Note: the PDK is modified. The flow below ran on ASAP7 with modified .lib files, in which the cells' delays, pin capacitances and power were randomly rescaled. The results are therefore not those of the original ASAP7. The other PDK files (.lef, .gds, wire RC) are unchanged.

[config.mk]
export PLATFORM = asap7
export DESIGN_NAME = time_keeper_flat
export DESIGN_NICKNAME = d
export VERILOG_FILES = /design/src/rtl/time_keeper_if.sv /design/src/rtl/time_keeper.sv /design/src/flat_wrapper.sv
export SDC_FILE = /design/constraint.sdc
export NUM_CORES = 1
export LEC_CHECK = 0
export BUFFER_PORTS_ARGS = -buffer_cell BUFx2_ASAP7_75t_R
export CAP_MARGIN = 5
export CELL_PAD_IN_SITES_DETAIL_PLACEMENT = 1
export CELL_PAD_IN_SITES_GLOBAL_PLACEMENT = 1
export CORE_ASPECT_RATIO = 0.6
export CORE_MARGIN = 1
export CORE_UTILIZATION = 25
export CORNER = WC
export CTS_BUF_LIST = BUFx4_ASAP7_75t_R BUFx8_ASAP7_75t_R
export CTS_CLUSTER_SIZE = 40
export DETAILED_ROUTE_END_ITERATION = 10
export GPL_TIMING_DRIVEN = 0
export PLACE_DENSITY_LB_ADDON = 0.3
export SLEW_MARGIN = 20
export SYNTH_ARGS = -nofsm -noshare
export SYNTH_HDL_FRONTEND = slang
export SYNTH_SLANG_ARGS = --single-unit
export WC_NLDM_LIB_FILES = /design/modified/asap7sc7p5t_AO_RVT_SS_nldm_211120.lib /design/modified/asap7sc7p5t_INVBUF_RVT_SS_nldm_220122.lib /design/modified/asap7sc7p5t_OA_RVT_SS_nldm_211120.lib /design/modified/asap7sc7p5t_SIMPLE_RVT_SS_nldm_211120.lib /design/modified/asap7sc7p5t_SEQ_RVT_SS_nldm_220123.lib
[constraint.sdc]
# times in ps, capacitances in fF
create_clock -name ck -period 440 [get_ports ck]
set_input_delay 44 -clock ck [delete_from_list [all_inputs] [get_ports ck]]
set_output_delay 44 -clock ck [all_outputs]
set_load 2 [all_outputs]
[src/rtl/time_keeper_if.sv]
// Bundles the tick, set buttons and time outputs of the time keeper.
// The master side drives ticks/buttons; the slave side is the clock itself.
interface time_keeper_if;
  logic       hit;
  logic       btn_min;
  logic       btn_hour;
  logic [5:0] minutes;
  logic [4:0] hours;
  logic       set_active;
  logic       day_wrap;

  modport master (
    output hit, btn_min, btn_hour,
    input  minutes, hours, set_active, day_wrap
  );

  modport slave (
    input  hit, btn_min, btn_hour,
    output minutes, hours, set_active, day_wrap
  );
endinterface

[src/rtl/time_keeper.sv]
// Minute/hour time-of-day counter with press-and-hold setting buttons.
// Each button runs its own IDLE/DELAY/REPEAT FSM producing increment pulses.
module time_keeper #(
  parameter int unsigned HOLD_DELAY    = 50_000_000,
  parameter int unsigned REPEAT_PERIOD = 20_000_000
) (
  input  logic          ck,
  input  logic          reset,
  time_keeper_if.slave  bus
);

  localparam logic [1:0] ST_IDLE   = 2'd0;
  localparam logic [1:0] ST_DELAY  = 2'd1;
  localparam logic [1:0] ST_REPEAT = 2'd2;

  localparam logic [31:0] HOLD_LAST   = 32'(HOLD_DELAY - 1);
  localparam logic [31:0] REPEAT_LAST = 32'(REPEAT_PERIOD - 1);

  logic [1:0]       btn;
  logic [1:0][1:0]  state_q, state_d;
  logic [1:0][31:0] timer_q, timer_d;
  logic [1:0]       inc;

  logic [5:0] minutes_q, minutes_d;
  logic [4:0] hours_q, hours_d;
  logic       set_active_q, set_active_d;
  logic       day_wrap_q, day_wrap_d;

  logic       hit_ok;
  logic [5:0] minutes_next;
  logic [4:0] hours_next;

  // index 0 is the minute button, index 1 the hour button
  assign btn = {bus.btn_hour, bus.btn_min};

  always_comb begin
    state_d = state_q;
    timer_d = timer_q;
    inc     = '0;
    for (int i = 0; i < 2; i++) begin
      case (state_q[i])
        ST_IDLE: begin
          if (btn[i]) begin
            inc[i]     = 1'b1;
            timer_d[i] = '0;
            state_d[i] = ST_DELAY;
          end
        end
        ST_DELAY: begin
          if (!btn[i]) begin
            timer_d[i] = '0;
            state_d[i] = ST_IDLE;
          end else if (timer_q[i] == HOLD_LAST) begin
            inc[i]     = 1'b1;
            timer_d[i] = '0;
            state_d[i] = ST_REPEAT;
          end else begin
            timer_d[i] = timer_q[i] + 32'd1;
          end
        end
        ST_REPEAT: begin
          if (!btn[i]) begin
            timer_d[i] = '0;
            state_d[i] = ST_IDLE;
          end else if (timer_q[i] == REPEAT_LAST) begin
            inc[i]     = 1'b1;
            timer_d[i] = '0;
          end else begin
            timer_d[i] = timer_q[i] + 32'd1;
          end
        end
        default: begin
          timer_d[i] = '0;
          state_d[i] = ST_IDLE;
        end
      endcase
    end
  end

  // Ticks are dropped while any button is being serviced, including the press cycle
  always_comb begin
    minutes_next = (minutes_q >= 6'd59) ? 6'd0 : minutes_q + 6'd1;
    hours_next   = (hours_q >= 5'd23) ? 5'd0 : hours_q + 5'd1;
    set_active_d = (state_d[0] != ST_IDLE) || (state_d[1] != ST_IDLE);
    hit_ok       = bus.hit && !set_active_q && !set_active_d;

    minutes_d  = minutes_q;
    hours_d    = hours_q;
    day_wrap_d = 1'b0;
    if (hit_ok) begin
      minutes_d = minutes_next;
      if (minutes_q >= 6'd59) begin
        hours_d    = hours_next;
        day_wrap_d = (hours_q >= 5'd23);
      end
    end else begin
      if (inc[0]) minutes_d = minutes_next;
      if (inc[1]) hours_d   = hours_next;
    end
  end

  always_ff @(posedge ck) begin
    if (!reset) begin
      state_q      <= {ST_IDLE, ST_IDLE};
      timer_q      <= '0;
      minutes_q    <= '0;
      hours_q      <= '0;
      set_active_q <= 1'b0;
      day_wrap_q   <= 1'b0;
    end else begin
      state_q      <= state_d;
      timer_q      <= timer_d;
      minutes_q    <= minutes_d;
      hours_q      <= hours_d;
      set_active_q <= set_active_d;
      day_wrap_q   <= day_wrap_d;
    end
  end

  assign bus.minutes    = minutes_q;
  assign bus.hours      = hours_q;
  assign bus.set_active = set_active_q;
  assign bus.day_wrap   = day_wrap_q;

endmodule

[src/flat_wrapper.sv]
// flat-port wrapper written by rule: the top's interface ports become plain ports
module time_keeper_flat 
#(
  parameter int unsigned HOLD_DELAY    = 50_000_000,
  parameter int unsigned REPEAT_PERIOD = 20_000_000
)
  (ck, reset, bus_hit, bus_btn_min, bus_btn_hour, bus_minutes, bus_hours, bus_set_active, bus_day_wrap);
  time_keeper_if bus_i ();
  input  logic ck;
  input  logic reset;
  input wire logic [$bits(bus_i.hit)-1:0] bus_hit;
  input wire logic [$bits(bus_i.btn_min)-1:0] bus_btn_min;
  input wire logic [$bits(bus_i.btn_hour)-1:0] bus_btn_hour;
  output wire logic [$bits(bus_i.minutes)-1:0] bus_minutes;
  output wire logic [$bits(bus_i.hours)-1:0] bus_hours;
  output wire logic [$bits(bus_i.set_active)-1:0] bus_set_active;
  output wire logic [$bits(bus_i.day_wrap)-1:0] bus_day_wrap;
  assign bus_i.hit = bus_hit;
  assign bus_i.btn_min = bus_btn_min;
  assign bus_i.btn_hour = bus_btn_hour;
  assign bus_minutes = bus_i.minutes;
  assign bus_hours = bus_i.hours;
  assign bus_set_active = bus_i.set_active;
  assign bus_day_wrap = bus_i.day_wrap;
  time_keeper #(.HOLD_DELAY(HOLD_DELAY), .REPEAT_PERIOD(REPEAT_PERIOD)) u_core (.ck(ck), .reset(reset), .bus(bus_i));
endmodule
[asap7_excerpts/config.mk]
# Excerpt of asap7/config.mk
# A value set with ?= is a default, which the design's own settings replace.
export DONT_USE_CELLS          = *x1p*_ASAP7* *xp*_ASAP7*
export DONT_USE_CELLS          += SDF* ICG*
export IO_PLACER_H             ?= M4
export IO_PLACER_V             ?= M5
export PLACE_DENSITY ?= 0.60
export MIN_ROUTING_LAYER       ?= M2
export MIN_CLK_ROUTING_LAYER   ?= M4
export MAX_ROUTING_LAYER       ?= M7
[asap7_excerpts/tech.lef]
# Excerpt of asap7/lef/asap7_tech_1x_201209.lef
LAYER M1
  TYPE ROUTING ;
  DIRECTION VERTICAL ;
  PITCH 0.036 ;
  WIDTH 0.018 ;
END M1
LAYER M2
  TYPE ROUTING ;
  DIRECTION HORIZONTAL ;
  WIDTH 0.018 ;
  PITCH 0.045 0.036 ;
END M2
LAYER M3
  TYPE ROUTING ;
  DIRECTION VERTICAL ;
  PITCH 0.036 ;
  WIDTH 0.018 ;
END M3
LAYER M4
  TYPE ROUTING ;
  DIRECTION HORIZONTAL ;
  PITCH 0.048 ;
  WIDTH 0.024 ;
END M4
LAYER M5
  TYPE ROUTING ;
  DIRECTION VERTICAL ;
  PITCH 0.048 ;
  WIDTH 0.024 ;
END M5
LAYER M6
  TYPE ROUTING ;
  DIRECTION HORIZONTAL ;
  PITCH 0.064 ;
  WIDTH 0.032 ;
END M6
LAYER M7
  TYPE ROUTING ;
  DIRECTION VERTICAL ;
  PITCH 0.064 ;
  WIDTH 0.032 ;
  TYPE ROUTING ;
  DIRECTION VERTICAL ;
END M7
# Excerpt of asap7/lef/asap7sc7p5t_28_R_1x_220121a.lef
SITE asap7sc7p5t
  CLASS CORE ;
  SIZE 0.054 BY 0.270 ;
END asap7sc7p5t
[asap7_excerpts/setRC.tcl]
# Excerpt of asap7/setRC.tcl
# Resistance in kohm and capacitance in fF, per um of wire. Final timing uses extracted values instead.
set_layer_rc -layer M2 -resistance 4.62311E-02 -capacitance 1.84542E-01
set_layer_rc -layer M3 -resistance 3.63251E-02 -capacitance 1.53955E-01
set_layer_rc -layer M4 -resistance 2.03083E-02 -capacitance 1.89434E-01
set_layer_rc -layer M5 -resistance 1.93005E-02 -capacitance 1.71593E-01
set_layer_rc -layer M6 -resistance 1.18619E-02 -capacitance 1.76146E-01
set_layer_rc -layer M7 -resistance 1.25311E-02 -capacitance 1.47030E-01
set_wire_rc -signal -resistance 3.23151E-02 -capacitance 1.73323E-01
set_wire_rc -clock -resistance 5.13971E-02 -capacitance 1.44549E-01
[asap7_excerpts/modified/cells.lib]
/* Modified .lib (not the original ASAP7 values) */
/* Excerpt of the modified library that the flow read. Cells: for some kinds of gate, the type with
   the most total area after synthesis of run 1. Some cells of the worst setup path after layout of
   run 1 are included. Delay tables are given for some arcs of that path, cut to the rows and
   columns near its slews and loads. Where several tables fit an arc's edges, the slowest sets its
   delay; tables that set no delay on this path are left out. Further tables are examples, with
   their first few index points only. All files have the units and conditions of the first. Other
   cells, attributes and tables are omitted. */
/* /design/modified/asap7sc7p5t_AO_RVT_SS_nldm_211120.lib (modified) */
library (asap7sc7p5t_AO_RVT_SS_nldm_211120) {
  delay_model : table_lookup;
  capacitive_load_unit (1,ff);
  leakage_power_unit : "1pW";
  time_unit : "1ps";
  voltage_unit : "1V";
  nom_voltage : 0.63;
  lu_table_template (delay_template_7x7_x1) {
    variable_1 : input_net_transition;
    variable_2 : total_output_net_capacitance;
  }
  cell (AO21x1_ASAP7_75t_R) {
    area : 0.08748;
    leakage_power () {
      value : 813.741;
    }
    pin (Y) {
      direction : output;
      function : "(A1 * A2) + (B)";
      max_capacitance : 46.08;
    }
    pin (A1) {
      direction : input;
      capacitance : 0.715163;
    }
    pin (A2) {
      direction : input;
      capacitance : 0.73427;
    }
    pin (B) {
      direction : input;
      capacitance : 0.735506;
    }
  }
  cell (AO22x2_ASAP7_75t_R) {
    area : 0.1458;
    pin (Y) {
      direction : output;
      function : "(A1 * A2) + (B1 * B2)";
      max_capacitance : 92.16;
      timing () {
        related_pin : "A2";
        timing_sense : positive_unate;
        timing_type : combinational;
        when : "(A1 * !B1 * B2)";
        cell_fall (delay_template_7x7_x1) {
          index_1 ("10, 20, 40, 80");
          index_2 ("1.44, 2.88, 5.76");
          values ( \
            "36.8835, 41.7634, 49.7438", \
            "39.0812, 43.9748, 51.9576", \
            "43.4883, 48.3628, 56.3162", \
            "51.0627, 56.1493, 64.3123" \
          );
        }
      }
    }
    pin (A1) {
      direction : input;
      capacitance : 0.654459;
    }
    pin (A2) {
      direction : input;
      capacitance : 0.718335;
    }
    pin (B1) {
      direction : input;
      capacitance : 0.701001;
    }
    pin (B2) {
      direction : input;
      capacitance : 0.75548;
    }
  }
  cell (AO32x1_ASAP7_75t_R) {
    area : 0.11664;
    pin (Y) {
      direction : output;
      function : "(A1 * A2 * A3) + (B1 * B2)";
      max_capacitance : 46.08;
      timing () {
        related_pin : "A2";
        timing_sense : positive_unate;
        timing_type : combinational;
        when : "(A1 * A3 * B1 * !B2)";
        cell_fall (delay_template_7x7_x1) {
          index_1 ("20, 40");
          index_2 ("0.72, 1.44, 2.88");
          values ( \
            "41.6087, 46.3852, 54.2774", \
            "46.0484, 50.8137, 58.7073" \
          );
        }
      }
    }
    pin (A1) {
      direction : input;
      capacitance : 0.649099;
    }
    pin (A2) {
      direction : input;
      capacitance : 0.532167;
    }
    pin (A3) {
      direction : input;
      capacitance : 0.599304;
    }
    pin (B1) {
      direction : input;
      capacitance : 0.577395;
    }
    pin (B2) {
      direction : input;
      capacitance : 0.518601;
    }
  }
}
/* /design/modified/asap7sc7p5t_INVBUF_RVT_SS_nldm_220122.lib (modified) */
library (asap7sc7p5t_INVBUF_RVT_SS_nldm_211120) {
  lu_table_template (delay_template_7x7_x1) {
    variable_1 : input_net_transition;
    variable_2 : total_output_net_capacitance;
  }
  cell (BUFx2_ASAP7_75t_R) {
    area : 0.0729;
    leakage_power () {
      value : 1301.27;
    }
    pin (Y) {
      direction : output;
      function : "A";
      max_capacitance : 92.16;
      timing () {
        related_pin : "A";
        timing_sense : positive_unate;
        timing_type : combinational;
        cell_rise (delay_template_7x7_x1) {
          index_1 ("5, 10");
          index_2 ("1.44, 2.88, 5.76");
          values ( \
            "15.8646, 19.3081, 25.5875", \
            "17.0977, 20.5566, 26.7714" \
          );
        }
      }
    }
    pin (A) {
      direction : input;
      capacitance : 0.582475;
    }
  }
  cell (INVx1_ASAP7_75t_R) {
    area : 0.04374;
    leakage_power () {
      value : 381.865;
    }
    pin (Y) {
      direction : output;
      function : "!A";
      max_capacitance : 46.08;
      timing () {
        related_pin : "A";
        timing_sense : negative_unate;
        timing_type : combinational;
        cell_rise (delay_template_7x7_x1) {
          index_1 ("5, 10, 20");
          index_2 ("0.72, 1.44, 2.88");
          values ( \
            "8.74371, 12.8685, 21.0133", \
            "10.3008, 14.4541, 22.6082", \
            "13.3848, 17.6253, 25.7977" \
          );
        }
      }
    }
    pin (A) {
      direction : input;
      capacitance : 0.792909;
    }
  }
}
/* /design/modified/asap7sc7p5t_OA_RVT_SS_nldm_211120.lib (modified) */
library (asap7sc7p5t_OA_RVT_SS_nldm_211120) {
  lu_table_template (delay_template_7x7_x1) {
    variable_1 : input_net_transition;
    variable_2 : total_output_net_capacitance;
  }
  cell (OA211x2_ASAP7_75t_R) {
    area : 0.11664;
    pin (Y) {
      direction : output;
      function : "(A1 * B * C) + (A2 * B * C)";
      max_capacitance : 92.16;
      timing () {
        related_pin : "B";
        timing_sense : positive_unate;
        timing_type : combinational;
        when : "(A1 * A2 * C)";
        cell_fall (delay_template_7x7_x1) {
          index_1 ("10, 20");
          index_2 ("1.44, 2.88, 5.76");
          values ( \
            "55.4563, 61.8061, 71.7839", \
            "58.7229, 65.0701, 75.0324" \
          );
        }
      }
    }
    pin (A1) {
      direction : input;
      capacitance : 0.493245;
    }
    pin (A2) {
      direction : input;
      capacitance : 0.524729;
    }
    pin (B) {
      direction : input;
      capacitance : 0.397787;
    }
    pin (C) {
      direction : input;
      capacitance : 0.40892;
    }
  }
  cell (OAI21x1_ASAP7_75t_R) {
    area : 0.11664;
    leakage_power () {
      value : 1011.88;
    }
    pin (Y) {
      direction : output;
      function : "(!A1 * !A2) + (!B)";
      max_capacitance : 46.08;
    }
    pin (A1) {
      direction : input;
      capacitance : 1.12078;
    }
    pin (A2) {
      direction : input;
      capacitance : 0.95306;
    }
    pin (B) {
      direction : input;
      capacitance : 1.27264;
    }
  }
}
/* /design/modified/asap7sc7p5t_SIMPLE_RVT_SS_nldm_211120.lib (modified) */
library (asap7sc7p5t_SIMPLE_RVT_SS_nldm_211120) {
  lu_table_template (delay_template_7x7_x1) {
    variable_1 : input_net_transition;
    variable_2 : total_output_net_capacitance;
  }
  power_lut_template (power_template_7x7_x1) {
    variable_1 : input_transition_time;
    variable_2 : total_output_net_capacitance;
  }
  cell (AND3x1_ASAP7_75t_R) {
    area : 0.08748;
    leakage_power () {
      value : 844.368;
    }
    pin (Y) {
      direction : output;
      function : "(A * B * C)";
      max_capacitance : 46.08;
      timing () {
        related_pin : "A";
        timing_sense : positive_unate;
        timing_type : combinational;
        cell_rise (delay_template_7x7_x1) {
          index_1 ("5, 10");
          index_2 ("0.72, 1.44, 2.88");
          values ( \
            "25.8904, 30.6002, 38.7711", \
            "26.8677, 31.5498, 39.744" \
          );
        }
      }
      internal_power () {
        related_pin : "C";
        rise_power (power_template_7x7_x1) {
          index_1 ("5, 10");
          index_2 ("0.72, 1.44");
          values ( \
            "0.0783479, 0.0812593", \
            "0.0764781, 0.0793249" \
          );
        }
      }
    }
    pin (A) {
      direction : input;
      capacitance : 0.598048;
    }
    pin (B) {
      direction : input;
      capacitance : 0.557135;
    }
    pin (C) {
      direction : input;
      capacitance : 0.556274;
    }
  }
  cell (NAND2x1_ASAP7_75t_R) {
    area : 0.08748;
    leakage_power () {
      value : 1070.89;
    }
    pin (Y) {
      direction : output;
      function : "(!A) + (!B)";
      max_capacitance : 46.08;
      timing () {
        related_pin : "A";
        timing_sense : negative_unate;
        timing_type : combinational;
        cell_rise (delay_template_7x7_x1) {
          index_1 ("5, 10, 20");
          index_2 ("0.72, 1.44");
          values ( \
            "18.8702, 24.8537", \
            "20.943, 26.9779", \
            "25.4027, 31.401" \
          );
        }
      }
    }
    pin (A) {
      direction : input;
      capacitance : 1.17462;
    }
    pin (B) {
      direction : input;
      capacitance : 1.17404;
    }
  }
  cell (NOR2x1_ASAP7_75t_R) {
    area : 0.08748;
    leakage_power () {
      value : 1068.5;
    }
    pin (Y) {
      direction : output;
      function : "(!A * !B)";
      max_capacitance : 46.08;
      timing () {
        related_pin : "A";
        timing_sense : negative_unate;
        timing_type : combinational;
        cell_rise (delay_template_7x7_x1) {
          index_1 ("5, 10");
          index_2 ("0.72, 1.44");
          values ( \
            "11.1558, 14.8758", \
            "12.4614, 16.2091" \
          );
        }
      }
    }
    pin (A) {
      direction : input;
      capacitance : 1.04363;
    }
    pin (B) {
      direction : input;
      capacitance : 1.06078;
    }
  }
  cell (OR3x1_ASAP7_75t_R) {
    area : 0.08748;
    leakage_power () {
      value : 877.27;
    }
    pin (Y) {
      direction : output;
      function : "(A) + (B) + (C)";
      max_capacitance : 46.08;
      internal_power () {
        related_pin : "C";
        rise_power (power_template_7x7_x1) {
          index_1 ("5, 10");
          index_2 ("0.72, 1.44, 2.88");
          values ( \
            "0.0685108, 0.0709681, 0.0729063", \
            "0.0671414, 0.0695995, 0.0716682" \
          );
        }
      }
    }
    pin (A) {
      direction : input;
      capacitance : 0.659015;
    }
    pin (B) {
      direction : input;
      capacitance : 0.613084;
    }
    pin (C) {
      direction : input;
      capacitance : 0.613709;
    }
  }
  cell (OR5x1_ASAP7_75t_R) {
    area : 0.11664;
    pin (Y) {
      direction : output;
      function : "(A) + (B) + (C) + (D) + (E)";
      max_capacitance : 46.08;
      timing () {
        related_pin : "C";
        timing_sense : positive_unate;
        timing_type : combinational;
        cell_fall (delay_template_7x7_x1) {
          index_1 ("40, 80");
          index_2 ("2.88, 5.76, 11.52");
          values ( \
            "69.7524, 83.4814, 106.976", \
            "74.7145, 88.41, 111.955" \
          );
        }
      }
    }
    pin (A) {
      direction : input;
      capacitance : 0.57967;
    }
    pin (B) {
      direction : input;
      capacitance : 0.521687;
    }
    pin (C) {
      direction : input;
      capacitance : 0.519833;
    }
    pin (D) {
      direction : input;
      capacitance : 0.521369;
    }
    pin (E) {
      direction : input;
      capacitance : 0.566004;
    }
  }
  cell (XOR2x2_ASAP7_75t_R) {
    area : 0.16038;
    leakage_power () {
      value : 2929.46;
    }
    pin (Y) {
      direction : output;
      function : "(A * !B) + (!A * B)";
      max_capacitance : 92.16;
      timing () {
        related_pin : "A";
        timing_sense : positive_unate;
        timing_type : combinational;
        when : "!B";
        cell_rise (delay_template_7x7_x1) {
          index_1 ("5, 10");
          index_2 ("1.44, 2.88");
          values ( \
            "31.1007, 36.8492", \
            "32.4721, 38.2083" \
          );
        }
      }
    }
    pin (A) {
      direction : input;
      capacitance : 1.05907;
    }
    pin (B) {
      direction : input;
      capacitance : 1.12644;
    }
  }
}
/* /design/modified/asap7sc7p5t_SEQ_RVT_SS_nldm_220123.lib (modified) */
library (asap7sc7p5t_SEQ_RVT_SS_nldm_220123) {
  lu_table_template (delay_template_7x7) {
    variable_1 : input_net_transition;
    variable_2 : total_output_net_capacitance;
  }
  power_lut_template (passive_power_template_7x1) {
    variable_1 : input_transition_time;
  }
  cell (DFFHQNx1_ASAP7_75t_R) {
    area : 0.2916;
    leakage_power () {
      value : 2077.84;
    }
    pin (QN) {
      direction : output;
      function : "IQN";
      max_capacitance : 46.08;
      timing () {
        related_pin : "CLK";
        timing_sense : non_unate;
        timing_type : rising_edge;
        cell_fall (delay_template_7x7) {
          index_1 ("20, 40");
          index_2 ("1.44, 2.88, 5.76, 11.52");
          values ( \
            "54.5681, 63.2019, 75.7766, 96.3283", \
            "59.0743, 67.7101, 80.287, 100.876" \
          );
        }
      }
    }
    pin (CLK) {
      direction : input;
      capacitance : 0.61636;
      internal_power () {
        when : "(!D * !QN)";
        fall_power (passive_power_template_7x1) {
          index_1 ("5, 10, 20");
          values ( \
            "0.257242, 0.256043, 0.253708" \
          );
        }
      }
    }
    pin (D) {
      direction : input;
      capacitance : 0.724122;
    }
    ff (IQN,IQNN) {
      clocked_on : "CLK";
      next_state : "!D";
    }
  }
}
# results with the modified .lib
**Use of the excerpt's cells after synthesis of run 1**

Instances and area:

| cell type | number | area of all instances (um^2) |
|---|---|---|
| DFFHQNx1 | 81 | 23.620 |
| AND3x1 | 49 | 4.287 |
| OR3x1 | 40 | 3.499 |
| NAND2x1 | 30 | 2.624 |
| OAI21x1 | 21 | 2.449 |
| XOR2x2 | 14 | 2.245 |
| INVx1 | 45 | 1.968 |
| BUFx2 | 17 | 1.239 |
| AO21x1 | 12 | 1.050 |
| NOR2x1 | 12 | 1.050 |
| OA211x2 | 9 | 1.050 |
| OR5x1 | 9 | 1.050 |
| AO32x1 | 6 | 0.700 |
| AO22x2 | 1 | 0.146 |
| other types (26) | 163 | 18.400 |
| all cells | 509 | 65.377 |

**Worst setup path after layout of run 1, arc by arc**

Extracted parasitics: loads include the wires, and delays are computed at the effective capacitance, not at the whole load.

- Kind: register to register
- Launch clock arrival: 63.6 ps

Arc by arc:

| cell type | arc | edge in and out | wire delay to the input (ps) | input transition (ps) | fanout | load capacitance (fF) | cell delay (ps) | arrival at the output (ps) |
|---|---|---|---|---|---|---|---|---|
| DFFHQNx1 | CLK to QN | rise to fall | 0.0 | 33.7 | 5 | 4.94 | 75.0 | 138.6 |
| OR5x1 | C to Y | fall to fall | 0.4 | 51.5 | 3 | 2.97 | 71.5 | 210.5 |
| OR5x1 | E to Y | fall to fall | 0.4 | 38.7 | 2 | 2.00 | 66.8 | 277.7 |
| OR4x2 | D to Y | fall to fall | 0.3 | 31.1 | 3 | 3.05 | 63.1 | 341.1 |
| AO22x2 | A2 to Y | fall to fall | 0.3 | 28.2 | 7 | 5.03 | 51.4 | 392.8 |
| AO32x1 | A2 to Y | fall to fall | 0.2 | 34.1 | 1 | 0.48 | 43.2 | 436.2 |
| OA211x2 | B to Y | fall to fall | 0.0 | 14.6 | 1 | 0.77 | 54.0 | 490.2 |

- Arrival time: 490.3 ps
- Required time: 499.5 ps
- Setup slack: 9.3 ps

# results with the modified .lib
==> results of run 1 <==
synthesized netlist by cell type, types with 3 or more instances:
| cell | count |
|---|---|
| OR4x1 | 28 |
| AND4x1 | 18 |
| NOR3x1 | 4 |
| NAND2x1 | 30 |
| AND2x2 | 28 |
| AND4x2 | 3 |
| AND3x1 | 49 |
| OR2x2 | 18 |
| AOI211x1 | 3 |
| BUFx6f | 5 |
| OR3x1 | 40 |
| INVx1 | 45 |
| OR5x1 | 9 |
| DFFHQNx1 | 81 |
| XOR2x2 | 14 |
| AO32x1 | 6 |
| NAND3x1 | 3 |
| OR4x2 | 5 |
| XNOR2x2 | 3 |
| OA21x2 | 6 |
| AND5x1 | 14 |
| AO21x1 | 12 |
| AO22x1 | 3 |
| NOR2x1 | 12 |
| OA211x2 | 9 |
| BUFx2 | 17 |
| AOI21x1 | 3 |
| AO221x1 | 4 |
| OR2x4 | 3 |
| OAI21x1 | 21 |
sequential cells by signal, summed over array words and instances, names as in the netlist:
register               cells
u_core.bus.set_active      1
u_core.bus.hours           5
u_core.bus.day_wrap        1
u_core.state_q             4
u_core.timer_q            64
u_core.bus.minutes         6
stage by stage:
step | utilization, % | area (sq um) | power (W) | instances
floorplan | - | 65.4 | 0.000121 | 509
global placement | 26.8 | 69.3 | 0.000126 | 618
detailed placement | 26.8 | 69.3 | 0.000127 | 618
CTS | 27.4 | 70.8 | 0.000246 | 634
global route | 27.5 | 71.2 | 0.000253 | 638
finish | 27.5 | 71.2 | 0.000243 | 638
power by group:
group          total [W]  switching [W]  internal (W)
registers       0.000100     0.00000158     0.0000985
clock network   0.000120      0.0000825     0.0000372
logic          0.0000229      0.0000150    0.00000746
final timing paths:
path                                          end  slack, ps
hold reg to reg      u_core.state_q[2]$_SDFF_PN0_         69
setup reg to reg  u_core.timer_q[24]$_SDFFE_PN0P_          9
hold / removal       u_core.state_q[3]$_SDFF_PN0_         10
setup / recovery  u_core.timer_q[24]$_SDFFE_PN0P_          9
layer usage:
metal  vias to the layer above  track usage [%]
M7                           -                0
M6                           0                0
M5                           0             1.30
M4                          23             1.64
M3                         214             9.48
M2                        2756             15.2
M1                        1915                -
kinds of logic after synthesis:
logic type      count (synthesis)
compound gates                 74
xor+xnor                       18
buf+inv                        70
flops                          81
simple gates                  266
worst max-delay path, cell delays in order, from the launching register on:
cell      delay [ps]
DFFHQNx1          75
OR5x1             71
OR5x1             67
OR4x2             63
AO22x2            51
AO32x1            43
OA211x2           54
cell type report:
type                    instances  area [sq um]
fillers                      1316           188
multi-input cells             358          37.5
inverters                      45          1.97
plain buffers                  25          2.29
clock buffers                  10          1.02
clock inverters                 6         0.525
well taps                      92          2.68
repair buffers                 21          1.53
flip-flops and latches         81          23.6
what timing repair did:
action / in CTS / in global routing
setup buffers: 0 / 4
setup endpoints to repair: 0 / 18
resized for setup: 0 / 2
==> results.json, run 1 <==
{
  "status": "finished, final reports clean",
  "finalHoldViolCount": 0,
  "routed-wl-m4_um": 103,
  "hold_path_class": "input pin to flop",
  "reg2reg_from": "u_core.timer_q[14]$_SDFFE_PN0P_",
  "worstMarginPinSlew_ps": 123,
  "post-route-period-util_pct": 97.9,
  "drc": 0,
  "core_sq_um": 259,
  "setup_tns_ps": 0,
  "relSlewSlack_pct": 61.5,
  "grt_max_degree": 15,
  "synth_nets": 514,
  "wl_m2_um": 771,
  "grt_pass1_vias": 4645,
  "worst-setup-path-type": "flop to flop",
  "vias_per_cell": 7.69,
  "clock_tree.root_cell": "BUFx4",
  "p_leak_nw": 601,
  "yosysSeqAreaShare_pct": 36.1,
  "setup_ws_ps": 9.25,
  "cts_hold_buf": 0,
  "numCtsBuffers": 9,
  "syn2layout_area_growth_pct": 8.85,
  "synthXorXnorAreaFrac_pct": 4.44,
  "avgSynthCellArea_sq_um": 0.128,
  "dr.pass1.iters": 3,
  "tritoncts": "built",
  "synth_top_area_cell": "DFFHQNx1",
  "grt_overflow": 0,
  "synth_top_flop_cell": "DFFHQNx1",
  "grt_pass1_wl_um": 2400,
  "top_layer": "M5",
  "crit_arrival_ps": 490,
  "clock_sinks": 81,
  "vias": 4908,
  "ys_ff_latch": 81,
  "cp-startpoint": "u_core.timer_q[14]$_SDFFE_PN0P_",
  "die_w_um": 22.9,
  "fin_crit_ps": 431,
  "synth_compound_area_share_pct": 13.8,
  "die_area_sq_um": 332,
  "ir_drop_mv": 1.24,
  "endpoint_kind": "flop",
  "drv_slew": 0,
  "yosysWarnings": 1,
  "synth_cells": 509,
  "min_path_cells": 2,
  "drt_iter0_markers": 103,
  "wl_m3_um": 646,
  "start_util_pct": 25.3,
  "clock_latency_ps": 65,
  "totalWireLength_um": 1550,
  "pin_count": 18,
  "clk_pin_slew_worst_paths_ps": 34,
  "die_y_um": 14.5,
  "dpl.hpwl_um": 1180,
  "antenna_cells": 0,
  "gp_congestion": 0.577,
  "p_per_area_nw_per_um2": 3410,
  "synthAdderAreaFrac_pct": 0,
  "setup_viol": 0,
  "required_ps": 500,
  "grtUsageTotal_pct": 5.66,
  "ant_nets": 0,
  "yosys.area_share.simple_pct": 39.1,
  "cp-start-kind": "flop",
  "rows": 46,
  "routedWlPerCell_um": 2.42,
  "htreeDepth": 3,
  "maxCapViolations": 0,
  "dp_slack_ps": 9.50,
  "holdWs_ps": 9.67,
  "synth_comb_area_leader": "simple AND/OR/NAND/NOR gates",
  "layout_common_cells": "80 x DFFHQNx1, 49 x AND3x1, 45 x INVx1",
  "synthTopCellsByArea": "DFFHQNx1 36%, AND3x1 6.6%, OR3x1 5.4%",
  "path_max_fanout": 7,
  "mostFrequentLayoutCell": "DFFHQNx1",
  "syn_area_sq_um": 65.4,
  "worstHoldStart": "bus_btn_hour",
  "fin_skew_ps": 6.51,
  "synth_top_cell_area_share_pct": 36.1,
  "nets": 546,
  "grt_setup_unrepaired": "false",
  "r2r_cells": 6,
  "drive_gt1_share_pct": 29.7,
  "port_buffers": 17,
  "synth_cell_types": 40,
  "clockBufferDepth": 2,
  "max_clock_freq_ghz": 2.32,
  "async_reset_ff_share_pct": 0
}
No activity file was read; power rests on OpenSTA's default activity.
==> run 2: changes to the inputs <==
SETUP_SLACK_MARGIN = 40.0   (was unset)
# results with the modified .lib
==> run 2 against run 1 <==
Clock-buffer cell count is the same. Fmax grew 6.8%. Global-route usage grew 0.21 points. Total power grew 0.42%.
==> results.json, run 2 (synthesized netlist as in run 1, its figures left out) <==
{
  "ant_nets": 0,
  "rows": 46,
  "largest_reg_flops": 64,
  "nets": 599,
  "grt_pass1_vias": 4782,
  "gp_congestion": 0.566,
  "fin_crit_ps": 403,
  "ir_drop_mv": 1.68,
  "worst-setup-path-type": "flop to flop",
  "die_area_sq_um": 332,
  "top_register": "u_core.timer_q",
  "drt_iter0_markers": 136,
  "cp-startpoint": "u_core.timer_q[1]$_SDFFE_PN0P_",
  "tritoncts": "built",
  "max_clock_freq_ghz": 2.48,
  "fillers": 1388,
  "totalWireLength_um": 1620,
  "port_buffers": 17,
  "timing.rr.end": "u_core.timer_q[28]$_SDFFE_PN0P_",
  "endpoint_kind": "flop",
  "maxCapViolations": 0,
  "path_max_fanout": 8,
  "drv_slew": 0,
  "htreeDepth": 3,
  "status": "finished, final reports clean",
  "dpl.hpwl_um": 1170,
  "vias": 5134,
  "reg2reg_from": "u_core.timer_q[1]$_SDFFE_PN0P_",
  "die_w_um": 22.9,
  "drive_gt1_share_pct": 36.4,
  "relSlewSlack_pct": 62.5,
  "routedWlPerCell_um": 2.34,
  "p_leak_nw": 661,
  "drc": 0,
  "grt_overflow": 0,
  "crit_arrival_ps": 462,
  "fin_cells": 691,
  "clock_sinks": 81,
  "fin_skew_ps": 8.02,
  "grt_setup_unrepaired": "true",
  "mostFrequentLayoutCell": "BUFx2",
  "r2r_cells": 6,
  "antenna_cells": 0,
  "die_y_um": 14.5,
  "wl_m3_um": 681,
  "finalPower_w": 0.000244,
  "vias_per_cell": 7.43,
  "rrSetupSlack_ps": 37,
  "post-route-period-util_pct": 91.7,
  "grt_max_degree": 15,
  "grtUsageTotal_pct": 5.86,
  "cts_hold_buf": 0,
  "syn2layout_area_growth_pct": 14.9,
  "finalHoldViolCount": 0,
  "clockBufferDepth": 2,
  "wl_m2_um": 800,
  "hold_path_class": "input pin to flop",
  "multi_input_area_sq_um": 37.6,
  "worstSetupEndpoint": "u_core.timer_q[28]$_SDFFE_PN0P_",
  "p_per_area_nw_per_um2": 3240,
  "pin_count": 18,
  "clk_pin_slew_worst_paths_ps": 36,
  "start_util_pct": 25.3,
  "grt_pass1_wl_um": 2490,
  "core_sq_um": 259,
  "top_layer": "M5",
  "placedCellCount": 618,
  "cp-start-kind": "flop",
  "setup_viol": 0,
  "worstMarginPinSlew_ps": 120,
  "layout_common_cells": "86 x BUFx2, 81 x DFFHQNx1, 49 x AND3x1",
  "clock_tree.root_cell": "BUFx4",
  "numCtsBuffers": 9,
  "final-seq-area_sq_um": 23.6,
  "setup_tns_ps": 0,
  "clock_latency_ps": 67,
  "routed-wl-m4_um": 114,
  "dr.pass1.iters": 4,
  "required_ps": 499
}
-- run 2: cell type report --
class	count	area share, %
plain buffers	25	3.10
clock buffers	10	1.36
clock inverters	6	0.698
inverters	45	2.62
multi-input cells	358	50.0
flip-flops and latches	81	31.4
well taps	92	3.57
repair buffers	74	7.22
-- run 2: layer usage --
layer | up-vias | global-route usage (%)
M7 | - | 0
M1 | 2021 | -
M5 | 0 | 1.14
M4 | 19 | 1.72
M3 | 211 | 10.0
M2 | 2883 | 15.7
M6 | 0 | 0
-- run 2: worst min-delay path by stage --
stage	startpoint	to	depth (start not counted)
after CTS	bus_btn_hour	u_core.state_q[3]$_SDFF_PN0_	2
after global placement	u_core.state_q[3]$_SDFF_PN0_	u_core.state_q[2]$_SDFF_PN0_	1
after floorplan	bus_btn_hour	u_core.state_q[3]$_SDFF_PN0_	1
after global routing	bus_btn_hour	u_core.state_q[3]$_SDFF_PN0_	2
final	bus_btn_hour	u_core.state_q[3]$_SDFF_PN0_	2
after detailed placement	u_core.state_q[3]$_SDFF_PN0_	u_core.state_q[2]$_SDFF_PN0_	1
-- run 2: critical path: stages, from the launching register on --
cell      delay [ps]
DFFHQNx1          58
OR4x2             64
OR4x1             47
OR5x1             47
OA211x2           52
OA31x2            59
OA211x2           67
-- run 2: report_power, final --
group | switching (W) | total, W | internal, W
Combinational | 0.0000152 | 0.0000239 | 0.00000820
Clock | 0.0000826 | 0.000120 | 0.0000373
Sequential | 0.00000145 | 0.000100 | 0.0000984
-- run 2: metrics by stage --
stage	worst slack [ps]	area [sq um]	utilization, %	hold WS, ps
after CTS	31.6	73.5	28.4	4.34
after global placement	8.86	69.3	26.8	71.6
final	36.6	75.1	29.0	6.87
after detailed placement	5.97	69.3	26.8	71.2
after floorplan	40.2	65.4	-	48.9
after global routing	29.1	75.1	29.0	3.58
-- run 2: repair_timing --
item                       4_1_cts  5_1_grt
setup endpoints to repair       50       50
pin swaps                       19       23
cloned                           0        0
setup buffers                   36       21
resized for setup                4        5
==> run 3: changes to the inputs <==
clock period = 435 ps   (was 440 ps; I/O delays follow)
# results with the modified .lib
==> run 3 against run 2 <==
First-iteration DRC count grew 17%. Critical path depth increased by 1. Final area up 0.39%. Non-clock buffer count shrank 1. Clock skew shrank 1.4 ps. Worst setup slack lost 6.8 ps. Sequential share of layout area down 0.12 points. Clock power barely moved. Flip-flop and latch count did not move. Register-to-register slack worse by 7 ps. Critical path type unchanged.
==> results.json, run 3 (synthesized netlist as in run 1, its figures left out) <==
{
  "post-route-period-util_pct": 93.2,
  "clockBufferDepth": 2,
  "port_buffers": 17,
  "drc": 0,
  "nets": 598,
  "status": "finished, final reports clean",
  "crit_arrival_ps": 463,
  "max_clock_freq_ghz": 2.47,
  "wl_m3_um": 665,
  "layout_common_cells": "82 x BUFx2, 81 x DFFHQNx1, 49 x AND3x1",
  "grtUsageTotal_pct": 5.93,
  "rows": 46,
  "tritoncts": "built",
  "grt_overflow": 0,
  "p_leak_nw": 666,
  "ir_drop_mv": 1.42,
  "placed_area_sq_um": 69.3,
  "cts_hold_buf": 0,
  "clock_tree.root_cell": "BUFx4",
  "syn2layout_area_growth_pct": 15.4,
  "worstMarginPinSlew_ps": 126,
  "top_register": "u_core.timer_q",
  "ant_nets": 0,
  "required_ps": 493,
  "drt_iter0_markers": 159,
  "setup_tns_ps": 0,
  "routed-wl-m4_um": 131,
  "die_y_um": 14.5,
  "clock_latency_ps": 65,
  "placedCellCount": 618,
  "gp_congestion": 0.573,
  "p_per_area_nw_per_um2": 3240,
  "numCtsBuffers": 9,
  "grt_max_degree": 15,
  "relSlewSlack_pct": 60.5,
  "clk_pin_slew_worst_paths_ps": 33,
  "vias": 5259,
  "maxCapViolations": 0,
  "routedWlPerCell_um": 2.34,
  "start_util_pct": 25.3,
  "grt_pass1_wl_um": 2520,
  "drive_gt1_share_pct": 37.0,
  "pin_count": 18,
  "fin_cells": 690,
  "grt_setup_unrepaired": "true",
  "wl_m2_um": 794,
  "largest_reg_flops": 64,
  "fin_area_sq_um": 75.4,
  "drv_slew": 0,
  "grt_pass1_vias": 4818,
  "setup_viol": 0,
  "hold_path_class": "input pin to flop",
  "fin_skew_ps": 6.59,
  "die_area_sq_um": 332,
  "htreeDepth": 3,
  "clock_sinks": 81,
  "die_w_um": 22.9,
  "mostFrequentLayoutCell": "BUFx2",
  "finalHoldViolCount": 0,
  "fillers": 1382,
  "dpl.hpwl_um": 1170,
  "endpoint_kind": "flop",
  "path_max_fanout": 9,
  "totalWireLength_um": 1610,
  "dr.pass1.iters": 4,
  "finalPower_w": 0.000244,
  "vias_per_cell": 7.62,
  "antenna_cells": 0,
  "fin_crit_ps": 405,
  "cp-start-kind": "flop",
  "core_sq_um": 259,
  "worst-setup-path-type": "flop to flop"
}
run 3: changes by cell type in the layout (fill, tap and decap cells not counted), sizes merged:
cell / change
BUF: -2
INV: +1
run 3: routing by layer:
metal  GRT usage, %  part of all wire, %  vias up
M7                0                    0        -
M6                0                    0        0
M5             1.08                  1.2        0
M4             1.74                  8.1       24
M3             10.0                   41      254
M2             16.1                   49     2963
M1                -                    -     2018
run 3: worst paths after layout:
kind | end | startpoint | slack [ps] | cells past startpoint
setup / recovery | u_core.bus.minutes[4]$_SDFFE_PN0P_ | u_core.timer_q[12]$_SDFFE_PN0P_ | 30 | 7
hold / removal | u_core.state_q[2]$_SDFF_PN0_ | bus_btn_hour | 8 | 2
setup reg to reg | u_core.bus.minutes[4]$_SDFFE_PN0P_ | u_core.timer_q[12]$_SDFFE_PN0P_ | 30 | 7
hold reg to reg | u_core.state_q[2]$_SDFF_PN0_ | u_core.state_q[3]$_SDFF_PN0_ | 67 | 1
run 3: worst max-delay path, stage by stage (launching register included):
cell and delay, ps:
DFFHQNx1 60, OR5x1 70, OR5x1 57, OR5x1 59
AO221x1 48, BUFx6f 24, AO22x1 36, AO32x1 44
run 3: per-stage QoR:
stage / setup WS [ps] / util, % / hold WS (ps)
after global routing: 23.9 / 29.1 / 3.88
after floorplan: 40.3 / - / 48.4
after global placement: 3.37 / 26.8 / 69.7
final: 29.7 / 29.1 / 8.28
after detailed placement: 6.18 / 26.8 / 72.1
after CTS: 32.4 / 28.5 / 5.56
run 3: area by class of cell:
| cell class | instances | area (sq um) | share of cell area [%] |
|---|---|---|---|
| plain buffers | 25 | 2.38 | 3.15 |
| repair buffers | 73 | 5.44 | 7.21 |
| well taps | 92 | 2.68 | 3.56 |
| flip-flops and latches | 81 | 23.6 | 31.3 |
| multi-input cells | 358 | 37.9 | 50.2 |
| clock buffers | 9 | 0.919 | 1.22 |
| inverters | 45 | 1.97 | 2.61 |
| clock inverters | 7 | 0.569 | 0.754 |
run 3: report_power, final:
part	switching [W]	leakage (nW)	internal, W
Combinational	0.0000155	516	0.00000843
Sequential	0.00000140	135	0.0000996
Clock	0.0000841	15.0	0.0000346
run 3: repair_timing:
item                                    4_1_cts  5_1_grt
setup buffers                                38       17
cloned                                        1        0
endpoints found under the setup margin       48       49
resized for setup                             6        9
pin swaps                                    19       18
